$ cat config.mk
export PLATFORM = ihp-sg13g2
export DESIGN_NAME = serial_pattern_gen
export DESIGN_NICKNAME = d
export VERILOG_FILES = /design/src/rtl/serial_pattern_gen.sv
export SDC_FILE = /design/constraint.sdc
export NUM_CORES = 1
export LEC_CHECK = 0
export ABC_CLOCK_PERIOD_IN_PS = 4000
export BUFFER_PORTS_ARGS = -buffer_cell sg13g2_buf_2
export CORE_AREA = 24 24 125 103
export CTS_CLUSTER_DIAMETER = 200
export CTS_CLUSTER_SIZE = 5
export DETAILED_ROUTE_END_ITERATION = 7
export DIE_AREA = 0 0 149 127
export GPL_TIMING_DRIVEN = 0
export HOLD_SLACK_MARGIN = 0.02
export PLACE_DENSITY = 0.83
export SYNTH_ARGS = -nofsm -noshare
export SYNTH_HDL_FRONTEND = slang
export SYNTH_SLANG_ARGS = --single-unit
$ cat constraint.sdc
create_clock -name clk -period 4 [get_ports clk]
set_clock_uncertainty 0.2 [all_clocks]
set_input_delay 0.4 -clock clk [delete_from_list [all_inputs] [get_ports clk]]
set_output_delay 0.4 -clock clk [all_outputs]
set_load 0.02 [all_outputs]
$ cat src/rtl/serial_pattern_gen.sv
// Serial pattern transmitter: sends a latched pattern MSB-first with optional filler gaps.
// Optional PRBS gap filler is enabled by defining SERIAL_PATTERN_GEN_PRBS_FILL_EN.
module serial_pattern_gen #(
  parameter int PAT_W = 4,
  parameter int REP_W = 8,
  parameter int GAP_W = 4,
  parameter int CNT_W = 16
) (
  input  logic             clk,
  input  logic             rst,
  input  logic             req_valid,
  output logic             req_ready,
  input  logic [PAT_W-1:0] req_pattern,
  input  logic [REP_W-1:0] req_reps,
  input  logic [GAP_W-1:0] req_gap,
  input  logic             abort,
  output logic             ser_out,
  output logic             ser_valid,
  output logic             busy,
  output logic             done,
  output logic [CNT_W-1:0] pat_count
);

  localparam int IDX_W = (PAT_W > 1) ? $clog2(PAT_W) : 1;
  localparam logic [IDX_W-1:0] LAST_IDX = IDX_W'(PAT_W - 1);

  typedef enum logic [1:0] {IDLE, SHIFT, GAP, DONE} state_t;

  state_t           r_state;
  logic [PAT_W-1:0] r_pattern;
  logic [REP_W-1:0] r_repsLeft;
  logic [GAP_W-1:0] r_gap;
  logic [GAP_W-1:0] r_gapCnt;
  logic [IDX_W-1:0] r_idx;
  logic             r_serOut;
  logic             r_serValid;
  logic             r_busy;
  logic             r_done;
  logic             r_reqReady;
  logic [CNT_W-1:0] r_patCount;

  state_t           w_nextState;
  logic [PAT_W-1:0] w_pattern;
  logic [REP_W-1:0] w_repsLeft;
  logic [GAP_W-1:0] w_gap;
  logic [GAP_W-1:0] w_gapCnt;
  logic [IDX_W-1:0] w_idx;
  logic             w_serOut;
  logic             w_serValid;
  logic             w_busy;
  logic             w_done;
  logic             w_countInc;
  logic             w_fillBit;

`ifdef SERIAL_PATTERN_GEN_PRBS_FILL_EN
  logic [6:0] r_lfsr;

  // x^7+x^6+1 filler source; survives aborts and new requests, only reset reseeds it
  always_ff @(posedge clk or negedge rst) begin
    if (!rst) begin
      r_lfsr <= 7'h7F;
    end else if (r_state == GAP && !abort) begin
      r_lfsr <= {r_lfsr[5:0], r_lfsr[6] ^ r_lfsr[5]};
    end
  end

  assign w_fillBit = r_lfsr[6];
`else
  assign w_fillBit = 1'b0;
`endif

  always_comb begin
    w_nextState = r_state;
    w_pattern   = r_pattern;
    w_repsLeft  = r_repsLeft;
    w_gap       = r_gap;
    w_gapCnt    = r_gapCnt;
    w_idx       = r_idx;
    w_serOut    = 1'b0;
    w_serValid  = 1'b0;
    w_done      = 1'b0;
    w_countInc  = 1'b0;
    w_busy      = 1'b0;

    case (r_state)
      IDLE: begin
        // r_reqReady gates acceptance so a request is never taken while req_ready reads 0
        if (req_valid && r_reqReady) begin
          w_pattern  = req_pattern;
          w_repsLeft = req_reps;
          w_gap      = req_gap;
          w_idx      = LAST_IDX;
          w_nextState = (req_reps == '0) ? DONE : SHIFT;
        end
      end
      SHIFT: begin
        if (abort) begin
          w_nextState = IDLE;
        end else begin
          w_serValid = 1'b1;
          w_serOut   = r_pattern[r_idx];
          if (r_idx == '0) begin
            w_countInc = 1'b1;
            w_repsLeft = r_repsLeft - REP_W'(1);
            if (r_repsLeft == REP_W'(1)) begin
              w_nextState = DONE;
            end else if (r_gap != '0) begin
              w_nextState = GAP;
              w_gapCnt    = r_gap;
            end else begin
              w_idx = LAST_IDX;
            end
          end else begin
            w_idx = r_idx - IDX_W'(1);
          end
        end
      end
      GAP: begin
        if (abort) begin
          w_nextState = IDLE;
        end else begin
          w_serValid = 1'b1;
          w_serOut   = w_fillBit;
          if (r_gapCnt == GAP_W'(1)) begin
            w_nextState = SHIFT;
            w_idx       = LAST_IDX;
          end else begin
            w_gapCnt = r_gapCnt - GAP_W'(1);
          end
        end
      end
      DONE: begin
        w_done      = 1'b1;
        w_nextState = IDLE;
      end
      default: w_nextState = IDLE;
    endcase

    // busy covers the cycle in which done is shown, and drops at once on abort
    w_busy = (w_nextState != IDLE) || (r_state == DONE);
  end

  always_ff @(posedge clk or negedge rst) begin
    if (!rst) begin
      r_state    <= IDLE;
      r_pattern  <= '0;
      r_repsLeft <= '0;
      r_gap      <= '0;
      r_gapCnt   <= '0;
      r_idx      <= '0;
      r_serOut   <= 1'b0;
      r_serValid <= 1'b0;
      r_busy     <= 1'b0;
      r_done     <= 1'b0;
      r_reqReady <= 1'b1;
      r_patCount <= '0;
    end else begin
      r_state    <= w_nextState;
      r_pattern  <= w_pattern;
      r_repsLeft <= w_repsLeft;
      r_gap      <= w_gap;
      r_gapCnt   <= w_gapCnt;
      r_idx      <= w_idx;
      r_serOut   <= w_serOut;
      r_serValid <= w_serValid;
      r_busy     <= w_busy;
      r_done     <= w_done;
      r_reqReady <= ~w_busy;
      if (w_countInc) begin
        r_patCount <= r_patCount + CNT_W'(1);
      end
    end
  end

  assign ser_out   = r_serOut;
  assign ser_valid = r_serValid;
  assign busy      = r_busy;
  assign done      = r_done;
  assign req_ready = r_reqReady;
  assign pat_count = r_patCount;

endmodule

==> impl_metrics.ini, run 1 <==
[detailed_routing]
route.detailed.drc = 0
route.antenna.remaining_nets = 0
vias_per_cell = 6.27
vias = 1857
detailedRoute.firstPassIterationCount = 4
wl_per_cell_um = 25.9
routed_wirelength_mm = 7.65
detailedRoute.firstIterationViolations = 115

[timing]
final.min_clock_period_ns = 1.67
timing.fmax_mhz = 599
slew_violations = 0
finalSetupViolations = 0
hold_violations = 0
slew_limit_headroom_pct = 87.9
layout_worst_path_cycle_share_pct = 41.8
slew_worst_pin_ns = 0.305
rsz0062_at_grt = false
timing.final.ws_setup_ns = 2.33
setup_tns_ns = 0
hold_slack_ns = 0.0775
max_fanout_violation_count = 0

[clock_network]
clkSlewWorstSetupHoldPaths_ns = 0.04
tritoncts = built
htree_num_levels = 3
post_cts.repair.setup_buffers = 0
max-clock-path-buffers = 2
clock-root-buffer = sg13g2_buf_4
cts-resized-gates = 0
number_of_clock_buffers_inserted_by_tritoncts = 9
clkSinkCount = 45
hold_buffer_count_at_cts = 0
worst_skew_pair.late_latency_ns = 0.24

[yosys]
primary_ff_master_synth = sg13g2_dfrbpq_1
synth_seq_area_share_pct = 54.2
mean_cell_area_of_the_mapped_netlist_um2 = 17.9
yosys_register_bits = 45
synthesis.instances = 227
yosys.cell_count.top_type = sg13g2_dfrbpq_1
post-synth-top-area-cell = sg13g2_dfrbpq_1
netlist.area_leader.share_pct = 54.2
post_synth_instance_area_um2 = 4070
synth.distinct_cells = 31
post_synth_most_frequent_cells = sg13g2_dfrbpq_1 (45), sg13g2_o21ai_1 (28), sg13g2_inv_1 (15)
netlist_top_cells_area = sg13g2_dfrbpq_1 (54%), sg13g2_o21ai_1 (6.2%), sg13g2_xnor2_1 (3.9%)
synthesis.nets = 247
ys_warn_count = 1

[global_routing]
first_global_vias = 1851
grt_usage_pct = 5.76
grt.overflow.total = 0
grt_pass1_wl_mm = 11.9
pin_count_of_the_biggest_net_entering_global_routing = 9
grt_antenna_before_repair = 0

[setup_path]
worst_path_largest_cell_delay_ns = 0.26
critPathArrivalTime_ns = 1.57
critical_path.most_common_cell = sg13g2_buf_1
worst-path-max-fanout = 8
timing.setup.critical_path_class = flip-flop to flip-flop
start_kind = flip-flop
worstRegToRegCells = 9
r2r_slack_ns = 2.33
cp_cell_sequence = buf_8 -> buf_1 -> inv_1 -> nand2b_1 -> a21oi_1 -> buf_1 -> buf_1 -> o21ai_1 -> a22oi_1
crit_slowest_cell = sg13g2_a21oi_1
timing.critical_path.required_ns = 3.90
end_kind = flip-flop

[die]
top_level_ports = 41
die_area_um2 = 18900
core_area_um2 = 7620
floorplan.tapcells = 0
die_h_um = 127
start_util_pct = 53.4
fp-row-count = 20
fp.dieW_um = 149

[place]
post-place-ws_ns = 2.16
cell_area_after_placement_um2 = 4550
place_congestion = 0.528
hpwl_mm = 6.05
place.port_buffers = 40

[layout]
layout.area.seq_um2 = 2200
area_used_by_multi_input_combinational_logic_um2 = 1680
layout-drive-gt1-share_pct = 19.3
fill_cell_total_of_the_finished_layout = 401
nNetsFinal = 315
antenna_cells = 0
relative_area_change_from_synthesis_to_final_layout_pct = 15.6
final_design_area_no_fill_um2 = 4700

[run_status]
outcome = completed

[power]
p_leak_nw = 207
max-vdd-ir-drop_v = 0.00409
p_per_area_nw_per_um2 = 307

[flow_run]
maxCapViolCount = 0

[hold_path]
worst_hold_path_type = flip-flop to flip-flop
holdPathStages = 1
[layer usage]
metal   routed length [um]  global-route usage [%]  vias to the layer above
Metal5                   3                       0                        -
Metal1                   -                       -                      963
Metal2                3880                    14.0                      831
Metal3                3500                    9.39                       61
Metal4                 267                   0.148                        2
[registers in the layout, summed over array words and instances, names as in the netlist]
| register | count |
|---|---|
| pat_count | 16 |
| r_repsLeft | 8 |
| r_gapCnt | 4 |
| r_gap | 4 |
| r_pattern | 4 |
| r_idx | 2 |
| r_state | 2 |
| busy | 1 |
| done | 1 |
| req_ready | 1 |
| ser_out | 1 |
| ser_valid | 1 |
[path summary, 6_finish.rpt]
kind                                       to           from
worst min-delay path            pat_count[15]  pat_count[15]
worst max register to register  r_repsLeft[6]     r_state[0]
min in group asynchronous          r_state[1]            rst
max in group asynchronous        r_pattern[1]            rst
worst min register to register  pat_count[15]  pat_count[15]
worst max-delay path            r_repsLeft[6]     r_state[0]
[final cells by class]
cell class | instances | area share [%]
multi-input cells | 157 | 35.7
flip-flops and latches | 45 | 46.9
clock inverters | 3 | 0.347
clock buffers | 9 | 2.78
inverters | 15 | 1.74
repair buffers | 57 | 10.3
plain buffers | 10 | 2.16
[power breakdown]
group | total (W) | switching (W) | internal, W
registers | 0.000875 | 0.0000761 | 0.000799
logic | 0.000388 | 0.000202 | 0.000186
clock network | 0.000180 | 0.0000952 | 0.0000848
[per-stage QoR]
step / utilization, % / std cells / total power [W]
2_1_floorplan: - / 227 / 0.00114
3_3_place_gp: 58.1 / 267 / 0.00123
3_5_place_dp: 59.8 / 284 / 0.00127
4_1_cts: 61.7 / 296 / 0.00145
5_1_grt: 61.7 / 296 / 0.00152
6_report: 61.7 / 296 / 0.00144
[worst max-delay path: cells and delay by family (launching register included)]
family	cells	cell delay, ns
buffers and inverters	5	0.62
AOI/OAI and AO/OA	3	0.43
and+or+nand+nor	1	0.09
DFF	1	0.19
[kinds of logic (layout without fill, tap and decap cells)]
logic type | Yosys count | in the layout | synth area share [%]
xor+xnor | 16 | 16 | 5.71
compound gates | 48 | 48 | 11.5
mux | 9 | 9 | 4.51
buf+inv | 25 | 94 | 4.51
simple gates | 84 | 84 | 19.6
flops | 45 | 45 | 54.2
[cells in the final DEF (no fill, tap or decap), types with 2 or more instances in the layout]
master / netlist / final
sg13g2_dfrbpq_1: 45 / 45
sg13g2_buf_2: 3 / 43
sg13g2_o21ai_1: 28 / 28
sg13g2_buf_1: 5 / 22
sg13g2_inv_1: 15 / 18
sg13g2_nand3_1: 13 / 13
sg13g2_nand2_1: 13 / 13
sg13g2_nor2_1: 12 / 12
sg13g2_xnor2_1: 11 / 11
sg13g2_buf_4: 1 / 10
sg13g2_a22oi_1: 10 / 10
sg13g2_mux2_1: 8 / 8
sg13g2_and2_1: 7 / 7
sg13g2_nand2b_1: 6 / 6
sg13g2_nor3_1: 6 / 6
sg13g2_a21oi_1: 6 / 6
sg13g2_nor2b_1: 5 / 5
sg13g2_nor4_1: 5 / 5
sg13g2_xor2_1: 5 / 5
sg13g2_a21o_1: 4 / 4
sg13g2_nand3b_1: 4 / 4
sg13g2_or4_1: 3 / 3
sg13g2_or2_1: 2 / 2
sg13g2_and4_1: 2 / 2
sg13g2_nand4_1: 2 / 2
Note: power is estimated with default switching activity, not from simulation.
==> run 2: changes to the inputs <==
==> config.mk (replaced) <==
export PLATFORM = ihp-sg13g2
export DESIGN_NAME = serial_pattern_gen
export DESIGN_NICKNAME = d
export VERILOG_FILES = /design/src/rtl/serial_pattern_gen.sv
export SDC_FILE = /design/constraint.sdc
export NUM_CORES = 1
export LEC_CHECK = 0
export ABC_AREA = 1
export ABC_CLOCK_PERIOD_IN_PS = 1650
export BUFFER_PORTS_ARGS = -buffer_cell sg13g2_buf_2
export CORE_AREA = 24 24 124 102
export CTS_CLUSTER_DIAMETER = 200
export CTS_CLUSTER_SIZE = 5
export DETAILED_ROUTE_END_ITERATION = 7
export DIE_AREA = 0 0 148 126
export GPL_TIMING_DRIVEN = 0
export HOLD_SLACK_MARGIN = 0.02
export PLACE_DENSITY = 0.84
export SYNTH_ARGS = -nofsm -noshare
export SYNTH_HDL_FRONTEND = slang
export SYNTH_SLANG_ARGS = --single-unit
==> constraint.sdc (replaced) <==
create_clock -name clk -period 1.65 [get_ports clk]
set_clock_uncertainty 0.2 [all_clocks]
set_input_delay 0.165 -clock clk [delete_from_list [all_inputs] [get_ports clk]]
set_output_delay 0.165 -clock clk [all_outputs]
set_load 0.02 [all_outputs]
==> run 2 against run 1 <==
Compared with the run above: synthesized area decreased by 2.6%; routed wire length up 4.0%; cell count up 10%; highest routed layer is now Metal4; setup slack lost 2.3 ns; core utilization up 7.2 points; via count rose by 2.2%; clock power is 150% higher; register-to-register slack got worse by 2.3 ns.
==> impl_metrics.ini, run 2 <==
[run_status]
outcome = completed

[layout]
layoutNonFillerInstCount = 326
antenna_cells = 0
relative_area_change_from_synthesis_to_final_layout_pct = 24.7
final_design_area_no_fill_um2 = 4940
layout-drive-gt1-share_pct = 21.5
nNetsFinal = 345
final_cell_mix = sg13g2_dfrbpq_1 (42), sg13g2_buf_2 (42), sg13g2_inv_1 (32)
postLayoutCoreUtil_pct = 68.9
largest_reg_flops = 16

[global_routing]
grt_pass1_wl_mm = 12.3
grt.overflow.total = 0
first_global_vias = 1927
grt_usage_pct = 5.98
pin_count_of_the_biggest_net_entering_global_routing = 9
grt_antenna_before_repair = 0

[place]
inst_count_dp = 288
cell_area_after_placement_um2 = 4410
place_congestion = 0.494
hpwl_mm = 5.84
place.port_buffers = 40

[yosys]
ys_warn_count = 1
post-synth-top-area-cell = sg13g2_dfrbpq_1
yosys.cell_count.top_type = sg13g2_dfrbpq_1
synthesis.instances = 236
netlist.area_leader.share_pct = 55.6
synth_seq_area_share_pct = 55.6
post_synth_instance_area_um2 = 3960
synth.distinct_cells = 23
synthMuxAreaShare_pct = 3.21
mean_cell_area_of_the_mapped_netlist_um2 = 16.8
synth-simple-area-share_pct = 19.6
main_combinational_cell_family_by_area_after_synthesis = simple AND/OR/NAND/NOR gates
synthesis.nets = 256
post_synth_most_frequent_cells = sg13g2_dfrbpq_1 (45), sg13g2_inv_1 (29), sg13g2_o21ai_1 (26)
primary_ff_master_synth = sg13g2_dfrbpq_1
synthXorXnorAreaFrac_pct = 5.86
yosys_register_bits = 45
synth_compound_gate_area_share_pct = 10.6
netlist_top_cells_area = sg13g2_dfrbpq_1 (56%), sg13g2_o21ai_1 (6.0%), sg13g2_nand2_1 (4.4%)

[setup_path]
worst_path_largest_cell_delay_ns = 0.22
crit_slowest_cell = sg13g2_dfrbpq_1
timing.critical_path.required_ns = 1.56
end_kind = flip-flop
worst-path-max-fanout = 4
start_kind = flip-flop
critPathArrivalTime_ns = 1.53
cp_cell_sequence = nand2_1 -> nor3_2 -> nor2b_2 -> nand2_2 -> nor2b_2 -> nand2_2 -> nor2_2 -> nand2_2 -> nor2b_2 -> nand2_2 -> buf_2 -> xnor2_1
critical_path.most_common_cell = sg13g2_nand2_2
timing.setup.critical_path_class = flip-flop to flip-flop

[detailed_routing]
metal3_wirelength_mm = 3.57
wl_per_cell_um = 24.4
wl_metal4_um = 238
detailedRoute.firstIterationViolations = 175
routed_wirelength_mm = 7.96
route.detailed.drc = 0
route.antenna.remaining_nets = 0
detailedRoute.firstPassIterationCount = 4
route.layer.metal2.wl_mm = 4.15
vias_per_cell = 5.82
vias = 1897

[timing]
slew_worst_pin_ns = 0.278
rsz0062_at_grt = true
timing.fmax_mhz = 620
hold_slack_ns = 0.0460
hold_violations = 0
max_fanout_violation_count = 0
layout_worst_path_cycle_share_pct = 97.8
slew_limit_headroom_pct = 88.9
final.min_clock_period_ns = 1.61
finalSetupViolations = 0
slew_violations = 0

[die]
floorplan.tapcells = 0
top_level_ports = 41
start_util_pct = 55.3
fp-row-count = 19
die_h_um = 126
core_area_um2 = 7170
die_area_um2 = 18600
fp.dieW_um = 148

[flow_run]
maxCapViolCount = 0

[power]
p_per_area_nw_per_um2 = 724
max-vdd-ir-drop_v = 0.00592
p_leak_nw = 170
design_power_total_w = 0.00358

[clock_network]
tritoncts = built
htree_num_levels = 3
clkSlewWorstSetupHoldPaths_ns = 0.05
max-clock-path-buffers = 2
worst_skew_pair.late_latency_ns = 0.23
clock-root-buffer = sg13g2_buf_4
clkSinkCount = 45
number_of_clock_buffers_inserted_by_tritoncts = 9

[hold_path]
worst_hold_path_type = input port to flip-flop
==> run 2: repair_timing <==
action / in CTS / in global routing
cloned: 0 / 0
setup endpoints to repair: 3 / 13
gates resized for setup: 1 / 9
hold endpoints to repair: 19 / 0
setup buffers: 2 / 6
hold buffers: 18 / 0
pin swaps: 2 / 2
==> run 2: kinds of logic after synthesis <==
| group | count (synthesis) |
|---|---|
| buffers and inverters | 34 |
| AND/OR/NAND/NOR | 89 |
| XOR/XNOR | 16 |
| multiplexers | 7 |
| flip-flops | 45 |
| AO/OA/AOI/OAI | 45 |
==> run 2: layout make-up <==
cell class / count / area [um2]
plain buffers: 3 / 21.8
clock buffers: 9 / 131
clock inverters: 3 / 16.3
fillers: 342 / 2230
inverters: 31 / 180
multi-input cells: 157 / 1570
flip-flops and latches: 45 / 2210
repair buffers: 78 / 813
==> run 2: path summary, 6_finish.rpt <==
kind / slack [ns] / from / depth (start not counted) / to
hold reg to reg: 0.09 / pat_count[15] / 1 / pat_count[15]
setup / recovery: 0.04 / pat_count[1] / 12 / pat_count[11]
setup reg to reg: 0.04 / pat_count[1] / 12 / pat_count[11]
hold / removal: 0.05 / abort / 3 / r_state[0]
max in group asynchronous: 0.84 / rst / 3 / r_gapCnt[2]
min in group asynchronous: 0.09 / rst / 2 / r_gap[2]
==> run 2: critical path: cells and delay by family (launching register included) <==
kind / cells / cell delay, ns
xor gates and xnor gates: 1 / 0.08
buffers and inverters: 1 / 0.08
DFF: 1 / 0.22
and+or+nand+nor: 10 / 0.92
==> run 2: power by group <==
| group | total (W) | switching (W) | internal (W) |
|---|---|---|---|
| clock network | 0.000443 | 0.000237 | 0.000206 |
| logic | 0.000997 | 0.000571 | 0.000426 |
| registers | 0.00214 | 0.000176 | 0.00196 |
| total | 0.00358 | 0.000984 | 0.00259 |
==> run 2: stage by stage <==
step / TNS [ns] / worst slack [ns]
3_5_place_dp: -0.198 / -0.127
2_1_floorplan: 0 / 0.0557
6_report: 0 / 0.0360
3_3_place_gp: -0.255 / -0.137
4_1_cts: 0 / 0.00841
5_1_grt: -0.217 / -0.0836
==> run 2: layer usage <==
metal / up-vias / part of all wire, % / track usage [%]
Metal1: 1000 / - / -
Metal4: 0 / 3.0 / 0.0492
Metal5: - / 0 / 0
Metal2: 843 / 52 / 14.5
Metal3: 54 / 45 / 9.91
==> run 3: changes to the inputs <==
--- a/config.mk
+++ b/config.mk
@@ -13,7 +13,7 @@
 export CTS_CLUSTER_SIZE = 5
 export DETAILED_ROUTE_END_ITERATION = 7
 export DIE_AREA = 0 0 148 126
-export GPL_TIMING_DRIVEN = 0
+export GPL_TIMING_DRIVEN = 1
 export HOLD_SLACK_MARGIN = 0.02
 export PLACE_DENSITY = 0.84
 export SYNTH_ARGS = -nofsm -noshare
==> run 3 against run 2 <==
Compared with the run above: critical path depth did not move; routed wire length decreased by 7.5%; sequential power is essentially flat; sequential share of layout area rose by 0.082 points; first-iteration DRC count down 45%; count of clock-buffer cells in the layout is the same; design area is 0.18% lower; maximum frequency up 2.6%; die area did not move; via count rose by 0.47%; total power fell by 1.7%; largest cell class unchanged.
==> impl_metrics.ini, run 3 (same netlist as run 2, synthesis figures left out) <==
[die]
die_h_um = 126
start_util_pct = 55.3
top_level_ports = 41
fp.dieW_um = 148
die_area_um2 = 18600
core_area_um2 = 7170
floorplan.tapcells = 0
fp-row-count = 19

[clock_network]
clkSinkCount = 45
clock-root-buffer = sg13g2_buf_4
worst_skew_pair.late_latency_ns = 0.22
htree_num_levels = 3
max-clock-path-buffers = 2
tritoncts = built
clkSlewWorstSetupHoldPaths_ns = 0.04
number_of_clock_buffers_inserted_by_tritoncts = 9

[timing]
slew_violations = 0
max_fanout_violation_count = 0
finalSetupViolations = 0
final.min_clock_period_ns = 1.57
hold_violations = 0
hold_slack_ns = 0.0852
setup_tns_ns = 0
slew_limit_headroom_pct = 88.7
timing.fmax_mhz = 636
slew_worst_pin_ns = 0.284
layout_worst_path_cycle_share_pct = 95.3

[setup_path]
cp_cell_sequence = nand2_2 -> nor3_2 -> nor2b_2 -> nand2_2 -> nor2b_2 -> nand2_2 -> nor2_2 -> nand2_2 -> nor2b_2 -> nand2_2 -> nor2_2 -> xnor2_1
timing.setup.critical_path_class = flip-flop to flip-flop
worst_path_largest_cell_delay_ns = 0.23
critPathArrivalTime_ns = 1.47
crit_slowest_cell = sg13g2_dfrbpq_1
worstRegToRegCells = 12
worst_r2r_start = pat_count[1]
worstSetupStartpoint = pat_count[1]
critical_path.most_common_cell = sg13g2_nand2_2
r2r_slack_ns = 0.08
end_kind = flip-flop
worst-path-max-fanout = 4
timing.critical_path.required_ns = 1.55
start_kind = flip-flop
worst_r2r_endpoint = pat_count[12]

[power]
max-vdd-ir-drop_v = 0.00687
power_switching_w = 0.000945
seq_power_share_pct = 60.4
combinationalPowerShare_pct = 27.4
p_per_area_nw_per_um2 = 713
p_leak_nw = 175
switching_share_pct = 26.8
clockPowerShare_pct = 12.2
intPower_w = 0.00257

[detailed_routing]
vias = 1906
route.detailed.drc = 0
detailedRoute.firstPassIterationCount = 4
route.antenna.remaining_nets = 0
routed_wirelength_mm = 7.36
vias_per_cell = 5.88
wl_per_cell_um = 22.7
detailedRoute.firstIterationViolations = 96

[layout]
antenna_cells = 0
layoutNonFillerInstCount = 324
relative_area_change_from_synthesis_to_final_layout_pct = 24.5
largest_reg_flops = 16
postLayoutCoreUtil_pct = 68.8
nNetsFinal = 343
final_cell_mix = sg13g2_dfrbpq_1 (42), sg13g2_buf_2 (41), sg13g2_inv_1 (32)
final_design_area_no_fill_um2 = 4930
layout-drive-gt1-share_pct = 20.7
mostFrequentLayoutCell = sg13g2_dfrbpq_1

[global_routing]
pin_count_of_the_biggest_net_entering_global_routing = 9
first_global_vias = 1915
grt_usage_pct = 5.48
grt.overflow.total = 0
grt_pass1_wl_mm = 11.4
grt_antenna_before_repair = 0

[hold_path]
worst_hold_path.endpoint = pat_count[15]
worst_hold_startpoint = pat_count[15]
holdPathStages = 1
worst_hold_path_type = flip-flop to flip-flop

[place]
inst_count_dp = 289
hpwl_mm = 5.50
place_congestion = 0.494
place.port_buffers = 40
cell_area_after_placement_um2 = 4420

[run_status]
outcome = completed

[flow_run]
maxCapViolCount = 0
run 3: cell count changes in the layout (fill, tap and decap cells not counted), sizes merged:
| cell | change |
|---|---|
| buf | -4 |
| dlygate4sd3 | +2 |
run 3: layout make-up:
class	instances	area, um2
fillers	334	2240
flip-flops and latches	45	2210
multi-input cells	157	1570
repair buffers	79	829
inverters	31	180
clock buffers	9	131
clock inverters	3	16.3
run 3: critical path: cells and delay by family (launching register included):
family	cells	cell delay, ns
DFF	1	0.23
xor gates and xnor gates	1	0.09
and+or+nand+nor	11	0.94
run 3: timing repair:
| action | in CTS | in global routing |
|---|---|---|
| hold buffers | 20 | 0 |
| setup buffers | 0 | 3 |
| endpoints found under the setup margin | 0 | 4 |
| resized for setup | 0 | 5 |
| hold endpoints to repair | 22 | 0 |
run 3: stage by stage:
step / worst slack, ns / power [W]
2_1_floorplan: 0.0557 / 0.00274
4_1_cts: 0.00895 / 0.00350
3_5_place_dp: 0.0159 / 0.00303
6_report: 0.0771 / 0.00352
5_1_grt: -0.0402 / 0.00371
3_3_place_gp: 0.132 / 0.00300
run 3: worst max path at each step:
stage / endpoint
global route: r_gapCnt[0]
floorplan: pat_count[12]
finish: pat_count[12]
detailed placement: pat_count[12]
global placement: pat_count[12]
CTS: pat_count[12]
run 3: power by group through the flow:
| stage | registers, W | clock network [W] | logic (W) |
|---|---|---|---|
| finish | 0.00212 | 0.000431 | 0.000963 |
| global route | 0.00216 | 0.000480 | 0.00107 |
| CTS | 0.00212 | 0.000440 | 0.000937 |
| detailed placement | 0.00214 | 0 | 0.000888 |
| global placement | 0.00213 | 0 | 0.000870 |
| floorplan | 0.00213 | 0 | 0.000610 |
run 3: metal layers:
| layer | up-vias | routed length, um | GRT usage [%] | share of wire, % |
|---|---|---|---|---|
| Metal1 | 995 | - | - | - |
| Metal4 | 5 | 194 | 0 | 2.6 |
| Metal5 | - | 21 | 0 | 0.29 |
| Metal3 | 44 | 3290 | 9.03 | 45 |
| Metal2 | 862 | 3850 | 13.4 | 52 |
